**config.mk**
```make
export PLATFORM = asap7
export DESIGN_NAME = ccg34_misr
export DESIGN_NICKNAME = d
export VERILOG_FILES = /design/src/rtl/ccg34_pkg.sv /design/src/rtl/ccg34_response_checker_misr.sv
export SDC_FILE = /design/constraint.sdc
export NUM_CORES = 1
export LEC_CHECK = 0
export BUFFER_PORTS_ARGS = -buffer_cell BUFx2_ASAP7_75t_R
export CORE_UTILIZATION = 35
export CORNER = TC
export DETAILED_ROUTE_END_ITERATION = 8
export HOLD_SLACK_MARGIN = 2.0
export SYNTH_ARGS = -nofsm -noshare
export SYNTH_HDL_FRONTEND = slang
export SYNTH_SLANG_ARGS = --single-unit
```
**constraint.sdc**
```tcl
# times in ps, capacitances in fF
create_clock -name clk -period 545 [get_ports clk]
set_clock_uncertainty 5 [all_clocks]
set_input_delay 163.5 -clock clk [delete_from_list [all_inputs] [get_ports clk]]
set_output_delay 163.5 -clock clk [all_outputs]
set_load 0.5 [all_outputs]
```
**src/rtl/ccg34_pkg.sv**
```systemverilog
// Shared constants, types and helper functions for the CCGRCG34 response checker.
package ccg34_pkg;

  localparam int RESP_W = 19;

  localparam logic [RESP_W-1:0] MISR_SEED = 19'h7FFFF;
  localparam int MISR_TAP0 = 0;
  localparam int MISR_TAP1 = 1;
  localparam int MISR_TAP2 = 5;
  localparam int MISR_TAP3 = 18;

  // Golden response per stimulus pair, indexed by {x1, x0}.
  localparam logic [RESP_W-1:0] GOLD [4] = '{19'h1EFA5, 19'h37E85, 19'h34E85, 19'h74FA5};

  typedef enum logic [1:0] {
    ST_IDLE,
    ST_RUN,
    ST_DONE
  } state_t;

  typedef struct packed {
    logic       hit;
    logic [1:0] pair;
  } dec_t;

  function automatic logic [RESP_W-1:0] golden(input logic [1:0] stim);
    return GOLD[stim];
  endfunction

  // The four table entries are distinct, so at most one can hit.
  function automatic dec_t decode(input logic [RESP_W-1:0] word);
    dec_t r;
    r = '0;
    for (int p = 0; p < 4; p++) begin
      if (word == GOLD[p]) begin
        r.hit  = 1'b1;
        r.pair = p[1:0];
      end
    end
    return r;
  endfunction

endpackage

```
**src/rtl/ccg34_response_checker_misr.sv**
```systemverilog
// 19-bit MISR compressing accepted response words; seeded at session start.
module ccg34_misr
  import ccg34_pkg::*;
(
  input  logic              clk,
  input  logic              rst,
  input  logic              seed_load_i,
  input  logic              en_i,
  input  logic [RESP_W-1:0] data_i,
  output logic [RESP_W-1:0] sig_o
);

  logic [RESP_W-1:0] sig_q;
  logic              fb;

  assign fb    = sig_q[MISR_TAP3] ^ sig_q[MISR_TAP2] ^ sig_q[MISR_TAP1] ^ sig_q[MISR_TAP0];
  assign sig_o = sig_q;

  always_ff @(posedge clk) begin
    if (rst || seed_load_i) begin
      sig_q <= MISR_SEED;
    end else if (en_i) begin
      sig_q <= {sig_q[RESP_W-2:0], fb} ^ data_i;
    end
  end

endmodule

```
=== Word level (Yosys, flattened, before mapping) ===
Index checks and enable logic that the tools add are counted.

* Output and inout bits: 19
* Register bits after elaboration: 19

* Reduce and logical (&&, ||, !) cells: 1
* Bitwise logic cells: 4

{| class="wikitable"
|+ Operators with widths
! operator !! count
|-
| 19-bit XOR || 1
|-
| 1-bit XOR || 3
|-
| 1-bit logical OR || 1
|}

=== Logic depth before layout (Yosys ltp) ===
Gate-level depths: netlist of the first run.

* Word-level depth: 4
* Mapped depth: 4
* Gate-level depth less buffers: 4

=== Least setup slack after synthesis of the first run ===
OpenSTA, ideal clock, no wires.

* Path kind: input -> register
* Start point: input en_i
* End point: register sig_q[5] (netlist: sig_o[5])
* Stages: 4
* Setup time: 18.8 ps
* Data arrival time: 260.4 ps
* Path slack: 260.9 ps
* Buffers on the path: 1
* Path through: BUFx3 -> OR2x4 -> OA211x2 -> INVx1

{| class="wikitable"
|+ RTL lines
! what !! line !! RTL
|-
| start: declaration || ccg34_response_checker_misr.sv:8 || <nowiki>input logic en_i,</nowiki>
|-
| end signal: assignment || ccg34_response_checker_misr.sv:23 || <nowiki>sig_q <= {sig_q[RESP_W-2:0], fb} ^ data_i;</nowiki>
|-
| end: declaration || ccg34_response_checker_misr.sv:13 || <nowiki>logic [RESP_W-1:0] sig_q;</nowiki>
|}

=== Worst setup path in the final report of the first run ===
* Start point: register sig_q[1] (netlist: sig_o[1])
* End point: output sig_o[1]

{| class="wikitable"
|+ RTL lines
! what !! line !! RTL
|-
| end: declaration || ccg34_response_checker_misr.sv:10 || <nowiki>output logic [RESP_W-1:0] sig_o</nowiki>
|}

No word-level cell between the ends.

==> results of run 1 <==
-- Yosys cell counts --
| master | instances |
|---|---|
| NOR2x1 | 1 |
| OR2x4 | 1 |
| OR2x2 | 17 |
| OA211x2 | 18 |
| AOI21x1 | 1 |
| BUFx2 | 4 |
| XNOR2x1 | 1 |
| NAND2x1 | 1 |
| AND4x1 | 1 |
| AND2x2 | 1 |
| INVx1 | 38 |
| XOR2x2 | 20 |
| DFFHQNx1 | 19 |
| BUFx3 | 1 |
-- cell type report --
cell class                 count  area share [%]
clock buffer                   4            2.16
inverter                      38            8.49
multi-input combinational     62            38.6
sequential                    19            28.3
tap                           48            7.15
timing repair buffer          41            15.3
-- stage by stage --
step	cell area (um2)	total power, mW
global placement	19.2	0.0672
CTS	19.6	0.0924
global route	19.6	0.0946
floorplan	15.1	0.0615
detailed placement	19.2	0.0673
finish	19.6	0.0919
-- worst max-delay path: cells and delay by family, from the launching register on --
family | cells | cell delay (ps)
flops | 1 | 71
buf+inv | 2 | 34
-- power groups by stage --
stage	logic (mW)	registers (mW)	clock network [mW]
finish	0.0204	0.0450	0.0265
global placement	0.0205	0.0467	0
detailed placement	0.0205	0.0468	0
CTS	0.0206	0.0450	0.0267
global route	0.0214	0.0452	0.0280
floorplan	0.0151	0.0465	0
-- layer usage --
metal | global-route usage, % | part of all wire (%) | vias up
M1 | - | - | 445
M2 | 10.4 | 47 | 484
M5 | 2.36 | 6.7 | 0
M6 | 0 | 0 | 0
M4 | 2.58 | 9.1 | 20
M7 | 0 | 0 | -
M3 | 6.50 | 37 | 48
-- logic make-up (layout without fill, tap and decap cells) --
logic type,after synthesis,after routing,synth area share (%)
AOI/OAI and AO/OA,19,19,14.6
buffers and inverters,43,83,13.5
xor gates and xnor gates,21,21,22.3
DFF,19,19,36.6
and+or+nand+nor,22,22,13.0
-- final timing paths --
check	startpoint	to	slack (ps)	depth (start not counted)
max	sig_o[1]	sig_o[1]	226	2
min	sig_o[0]	sig_o[0]	68	2
max reg2reg	sig_o[5]	sig_o[0]	356	4
min reg2reg	sig_o[0]	sig_o[0]	68	2
==> flow_summary.ini, run 1 <==
[power]
swShare_pct = 23.7
power_density_nw_per_um2 = 4690
p_comb_share_pct = 22.2
internal-power_mw = 0.0701
pwr-share-clk_pct = 28.9
pwr-share-seq_pct = 48.9
leakage_nw = 16.7
irDropWorstVdd_uv = 939
switchingPower_mw = 0.0218

[drt]
route.m3.wl_um = 92
first_pass_iters = 3
wirelength_um = 252
vias = 997
wl_m4_um = 23
avgViaCountPerCell = 4.70
drtIter0Drc = 31
ant_nets = 0
drc = 0
wire_per_inst_um = 1.19
wirelength_m2_um = 118

[global_route]
grt_pass1_vias = 989
grt_pass1_wl_um = 423
grt_max_degree = 22
grt.total_usage_pct = 4.38
grt.overflow.total = 0

[yosys]
synthesis.area_um2 = 15.1
syn_nets = 147
ys_ff_latch = 19
synthTopCellsByArea = DFFHQNx1 37%, XOR2x2 21%, OA211x2 14%
ys_types = 14
yosysWarnings = 1
avgSynthCellArea_um2 = 0.122
synth_top_area_share_pct = 36.6
yosysSeqAreaShare_pct = 36.6
synthCells = 124
yosysTopAreaCell = DFFHQNx1

[floorplan]
die_h_um = 8.58
coreArea_um2 = 42.3
die_w_um = 8.58
num_rows = 24
start_util_pct = 35.8
io_pins = 42
die_area_um2 = 73.6

[setup_path]
critPathArrivalTime_ps = 151
crit_chain = INVx1 > BUFx2
startpoint_type = flop
slowest_delay_ps = 71
worstPathMaxFanout = 4
worstPathRequired_ps = 377
cp_slowest_cell = DFFHQNx1
critical_path_class = flop to output pin
worstSetupEndpointType = output pin

[final_layout]
utilization_pct = 46.2
drive_above_1_share_pct = 62.2
final_common_cell = BUFx2
largest_reg_flops = 19
fin_nets = 188
area_delta_synth_final_pct = 29.3
n_fill_cell = 253
diodes = 0
final_cell_mix = 44 x BUFx2, 38 x INVx1, 20 x XOR2x2
ff_latch_area_um2 = 5.54
fin_cells = 212
multi_input_area_um2 = 7.57

[clocking]
clock-sinks = 19
clk_latency_ps = 46
cts_hold_buf = 0
postCtsSetupRepairBufs = 0
htree_levels = 1
cts_tree = built
clock-root-buffer = BUFx2
cts_buffers = 3
cts_resized = 0
clk_pin_slew_worst_paths_ps = 35
clock_path_buffers = 2

[outcome]
outcome = finished clean

[place]
dp_cells = 208
gp_congestion = 0.480
dp_slack_ps = 194
dp_hpwl_um = 194
port_buffers = 41

[sta]
fin_crit_sh_pct = 58.6
fin_setup_tns_ps = 0
fmax_mhz = 3130
finalSetupViolCount = 0
finalHoldViolCount = 0
setup_slack_ps = 226
whs_ps = 68.4
slew_viol_final = 0
fin_crit_ps = 319
worst_pin_slew_ps = 109
max_slew_margin_pct = 65.8
rsz0062_at_grt = false

[run]
max-cap-violations = 0

[min_path]
hold_class = flop to flop
(Power assumes the default switching activity.)
==> run 2: changes to the inputs <==
==> constraint.sdc (replaced) <==
# times in ps, capacitances in fF
create_clock -name clk -period 280 [get_ports clk]
set_clock_uncertainty 5 [all_clocks]
set_input_delay 84 -clock clk [delete_from_list [all_inputs] [get_ports clk]]
set_output_delay 84 -clock clk [all_outputs]
set_load 0.5 [all_outputs]
==> run 2 against run 1 <==
Net effect: power increased by 96%; die area stayed put; register-to-register slack got worse by 270 ps; setup slack lost 190 ps; clock-buffer cell count did not move; flip-flop and latch count unchanged; wire length grew 5.2%; critical path type unchanged; largest cell class unchanged.
==> flow_summary.ini, run 2 (synthesis results as in run 1) <==
[outcome]
outcome = finished clean

[global_route]
grt.overflow.total = 0
grt_pass1_wl_um = 458
grt_max_degree = 21
grt_pass1_vias = 1112
grt.total_usage_pct = 4.79

[place]
dp_cells = 212
gp_congestion = 0.482
port_buffers = 41
dp_hpwl_um = 213
dp_slack_ps = 38.7

[setup_path]
worstPathMaxFanout = 4
critPathArrivalTime_ps = 152
cp.buffers_inverters = 2
startpoint_type = flop
worstSetupEndpointType = output pin
cpLargestDelayFamily = flip-flops
slowest_delay_ps = 71
critical_path_class = flop to output pin
crit_chain = INVx1 > BUFx2
worstPathRequired_ps = 191
cp_slowest_cell = DFFHQNx1

[final_layout]
diodes = 0
fin_cells = 216
final_common_cell = BUFx2
fin_nets = 192
n_fill_cell = 246
drive_above_1_share_pct = 63.1
largest_reg_flops = 19
area_delta_synth_final_pct = 31.6
final_cell_mix = 44 x BUFx2, 38 x INVx1, 20 x XOR2x2

[sta]
fin_crit_sh_pct = 86.1
max_slew_margin_pct = 66.9
rsz0062_at_grt = false
finalHoldViolCount = 0
setup_slack_ps = 38.9
fin_crit_ps = 241
worst_pin_slew_ps = 106
fmax_mhz = 4150
fin_setup_tns_ps = 0
finalSetupViolCount = 0
slew_viol_final = 0

[drt]
wirelength_m2_um = 114
route.m3.wl_um = 103
highest_layer = M5
wire_per_inst_um = 1.23
wl_m4_um = 25
wirelength_um = 265
drc = 0
avgViaCountPerCell = 4.77
drtIter0Drc = 26
first_pass_iters = 3
ant_nets = 0
vias = 1031

[clocking]
clock-sinks = 19
clock_path_buffers = 2
cts_buffers = 3
clk_latency_ps = 48
clk_pin_slew_worst_paths_ps = 37
htree_levels = 1
postCtsSetupRepairBufs = 0
clock-root-buffer = BUFx2
cts_tree = built
cts_hold_buf = 0
cts_resized = 0

[floorplan]
start_util_pct = 35.8
die_h_um = 8.58
coreArea_um2 = 42.3
die_area_um2 = 73.6
die_w_um = 8.58
io_pins = 42
num_rows = 24

[power]
total_power_mw = 0.180
power_density_nw_per_um2 = 9050
leakage_nw = 17.1
irDropWorstVdd_uv = 1740

[run]
max-cap-violations = 0

[min_path]
hold_class = flop to flop
-- run 2: final cells by class --
type | instances | area (um2) | share of cell area [%]
Timing Repair Buffer | 45 | 3.34 | 16.8
Tap cell | 48 | 1.40 | 7.02
Sequential cell | 19 | 5.54 | 27.8
Inverter | 38 | 1.66 | 8.34
Multi-Input combinational cell | 62 | 7.57 | 38.0
Clock buffer | 4 | 0.423 | 2.12
-- run 2: through the flow --
step	utilization, %	area (um2)	hold slack [ps]
after global routing	47.1	19.9	72.0
final	47.1	19.9	68.6
after detailed placement	46.1	19.5	70.4
after CTS	47.1	19.9	69.4
after global placement	46.1	19.5	68.7
after floorplan	-	15.1	67.4
-- run 2: final timing paths --
path / start / end / cells past startpoint / slack [ps]
setup / recovery: sig_o[5] / sig_o[5] / 2 / 39
hold / removal: sig_o[0] / sig_o[0] / 2 / 69
setup reg to reg: sig_o[5] / sig_o[0] / 4 / 87
hold reg to reg: sig_o[0] / sig_o[0] / 2 / 69
-- run 2: worst reg2reg max path: stages (launching register included) --
cell      delay (ps)
DFFHQNx1          71
XOR2x2            44
XNOR2x1           24
AND4x1            35
AOI21x1           11
-- run 2: metal layers --
metal / vias up / global-route usage [%]
M1: 453 / -
M3: 55 / 7.93
M2: 502 / 10.4
M5: 0 / 2.99
M6: 0 / 0
M4: 21 / 2.41
M7: - / 0
-- run 2: report_power, final --
part           internal (mW)  switching (mW)
Combinational         0.0276          0.0136
Clock                 0.0260          0.0257
Sequential            0.0839         0.00357
==> run 3: changes to the inputs <==
--- a/config.mk
+++ b/config.mk
@@ -5,11 +5,12 @@
 export SDC_FILE = /design/constraint.sdc
 export NUM_CORES = 1
 export LEC_CHECK = 0
-export BUFFER_PORTS_ARGS = -buffer_cell BUFx2_ASAP7_75t_R
-export CORE_UTILIZATION = 35
+export CORE_UTILIZATION = 55
 export CORNER = TC
 export DETAILED_ROUTE_END_ITERATION = 8
+export DONT_BUFFER_PORTS = 1
 export HOLD_SLACK_MARGIN = 2.0
+export PLACE_DENSITY = 0.76
 export SYNTH_ARGS = -nofsm -noshare
 export SYNTH_HDL_FRONTEND = slang
 export SYNTH_SLANG_ARGS = --single-unit
==> run 3 against run 2 <==
Net effect: critical path depth is 1 lower; highest routed layer unchanged; maximum frequency increased by 8.9%; first-iteration DRC count up 35%; combinational power fell by 30%.
==> flow_summary.ini, run 3 (synthesis results as in run 1) <==
[outcome]
outcome = finished clean

[sta]
worst_pin_slew_ps = 103
slew_viol_final = 0
rsz0062_at_grt = false
finalSetupViolCount = 0
max_slew_margin_pct = 67.8
finalHoldViolCount = 0
fin_crit_sh_pct = 79.0
fin_crit_ps = 221
fin_setup_tns_ps = 0
fmax_mhz = 4520

[power]
power_density_nw_per_um2 = 9600
swShare_pct = 23.7
internal-power_mw = 0.118
pwr-share-seq_pct = 56.4
p_comb_share_pct = 18.6
leakage_nw = 12.8
irDropWorstVdd_uv = 4350
pwr-share-clk_pct = 24.9
switchingPower_mw = 0.0368

[clocking]
cts_buffers = 3
cts_tree = built
cts_resized = 0
clock_path_buffers = 2
postCtsSetupRepairBufs = 0
clock-root-buffer = BUFx2
cts_hold_buf = 0
clk_latency_ps = 45
htree_levels = 1
clock-sinks = 19
clk_pin_slew_worst_paths_ps = 32

[final_layout]
diodes = 0
final_common_cell = INVx1
final_cell_area_um2 = 16.2
area_delta_synth_final_pct = 6.73
final_cell_mix = 38 x INVx1, 20 x XOR2x2, 19 x DFFHQNx1
fin_nets = 147
largest_reg_flops = 19
drive_above_1_share_pct = 49.6

[global_route]
grt_pass1_wl_um = 355
grt_max_degree = 22
grt_pass1_vias = 905
grt.overflow.total = 0
grt.total_usage_pct = 5.47

[drt]
drtIter0Drc = 35
ant_nets = 0
first_pass_iters = 2
wirelength_um = 222
wire_per_inst_um = 1.38
drc = 0
vias = 868
avgViaCountPerCell = 5.39

[floorplan]
io_pins = 42
start_util_pct = 57.0
die_w_um = 7.25
die_area_um2 = 52.5
coreArea_um2 = 26.6
die_h_um = 7.25
num_rows = 19

[setup_path]
reg2reg_slack_ps = 90
slowest_delay_ps = 71
cp.buffers_inverters = 1
worstPathRequired_ps = 191
r2r-start = sig_o[5]
crit_chain = INVx1
critPathLaunch = sig_o[1]
rr_endpoint = sig_o[0]
cp_slowest_cell = DFFHQNx1
critical_path_cell_count = 1
worstPathMaxFanout = 4
critPathArrivalTime_ps = 132
worstSetupEndpointType = output pin
worstSetupEndpoint = sig_o[1]
r2r_cells = 4
critical_path_class = flop to output pin
cpLargestDelayFamily = flip-flops
startpoint_type = flop

[place]
dp_hpwl_um = 171
port_buffers = 0
gp_congestion = 0.471
place_area_um2 = 15.9

[run]
max-cap-violations = 0

[min_path]
hold_class = input pin to flop
-- run 3: changes by cell type in the layout (fill, tap and decap cells not counted) --
cell / delta
BUFx10: -1
BUFx2: -40
BUFx3: -4
-- run 3: power groups by stage --
stage               Combinational (mW)  Sequential, mW  Clock, mW
floorplan                       0.0293          0.0905          0
global placement                0.0289          0.0909          0
detailed placement              0.0291          0.0909          0
CTS                             0.0292          0.0876     0.0395
global route                    0.0304          0.0879     0.0420
finish                          0.0289          0.0875     0.0387
-- run 3: metrics by stage --
stage          util, %  std cells  hold WS, ps  worst slack [ps]  total power, mW
2_1_floorplan        -        124         67.4              75.4            0.120
3_3_place_gp      59.7        157         69.1              58.2            0.120
3_5_place_dp      59.7        157         70.7              57.4            0.120
4_1_cts           60.8        161         36.6              57.1            0.156
5_1_grt           60.8        161         34.7              50.9            0.160
6_report          60.8        161         36.9              58.7            0.155
-- run 3: area by class of cell --
type                    instances  area (um2)
clock buffers                   4       0.292
fillers                       160        10.4
inverters                      38        1.66
multi-input cells              62        7.57
flip-flops and latches         19        5.54
well taps                      38        1.11
-- run 3: worst min path at each step --
stage             start  endpoint  slack (ps)  cells after the start
2_1_floorplan  sig_o[0]  sig_o[0]          67                      2
3_3_place_gp   sig_o[0]  sig_o[0]          69                      2
3_5_place_dp   sig_o[0]  sig_o[0]          71                      2
4_1_cts            en_i  sig_o[0]          37                      2
5_1_grt            en_i  sig_o[0]          35                      2
6_report           en_i  sig_o[0]          37                      2
-- run 3: routing by layer --
layer | wire length [um] | vias up | track usage (%) | part of all wire, %
M7 | 0 | - | 0 | 0
M5 | 19 | 0 | 3.16 | 8.6
M6 | 0 | 0 | 0 | 0
M2 | 83 | 429 | 10.9 | 37
M4 | 29 | 24 | 3.66 | 13
M3 | 91 | 51 | 9.56 | 41
M1 | - | 364 | - | -
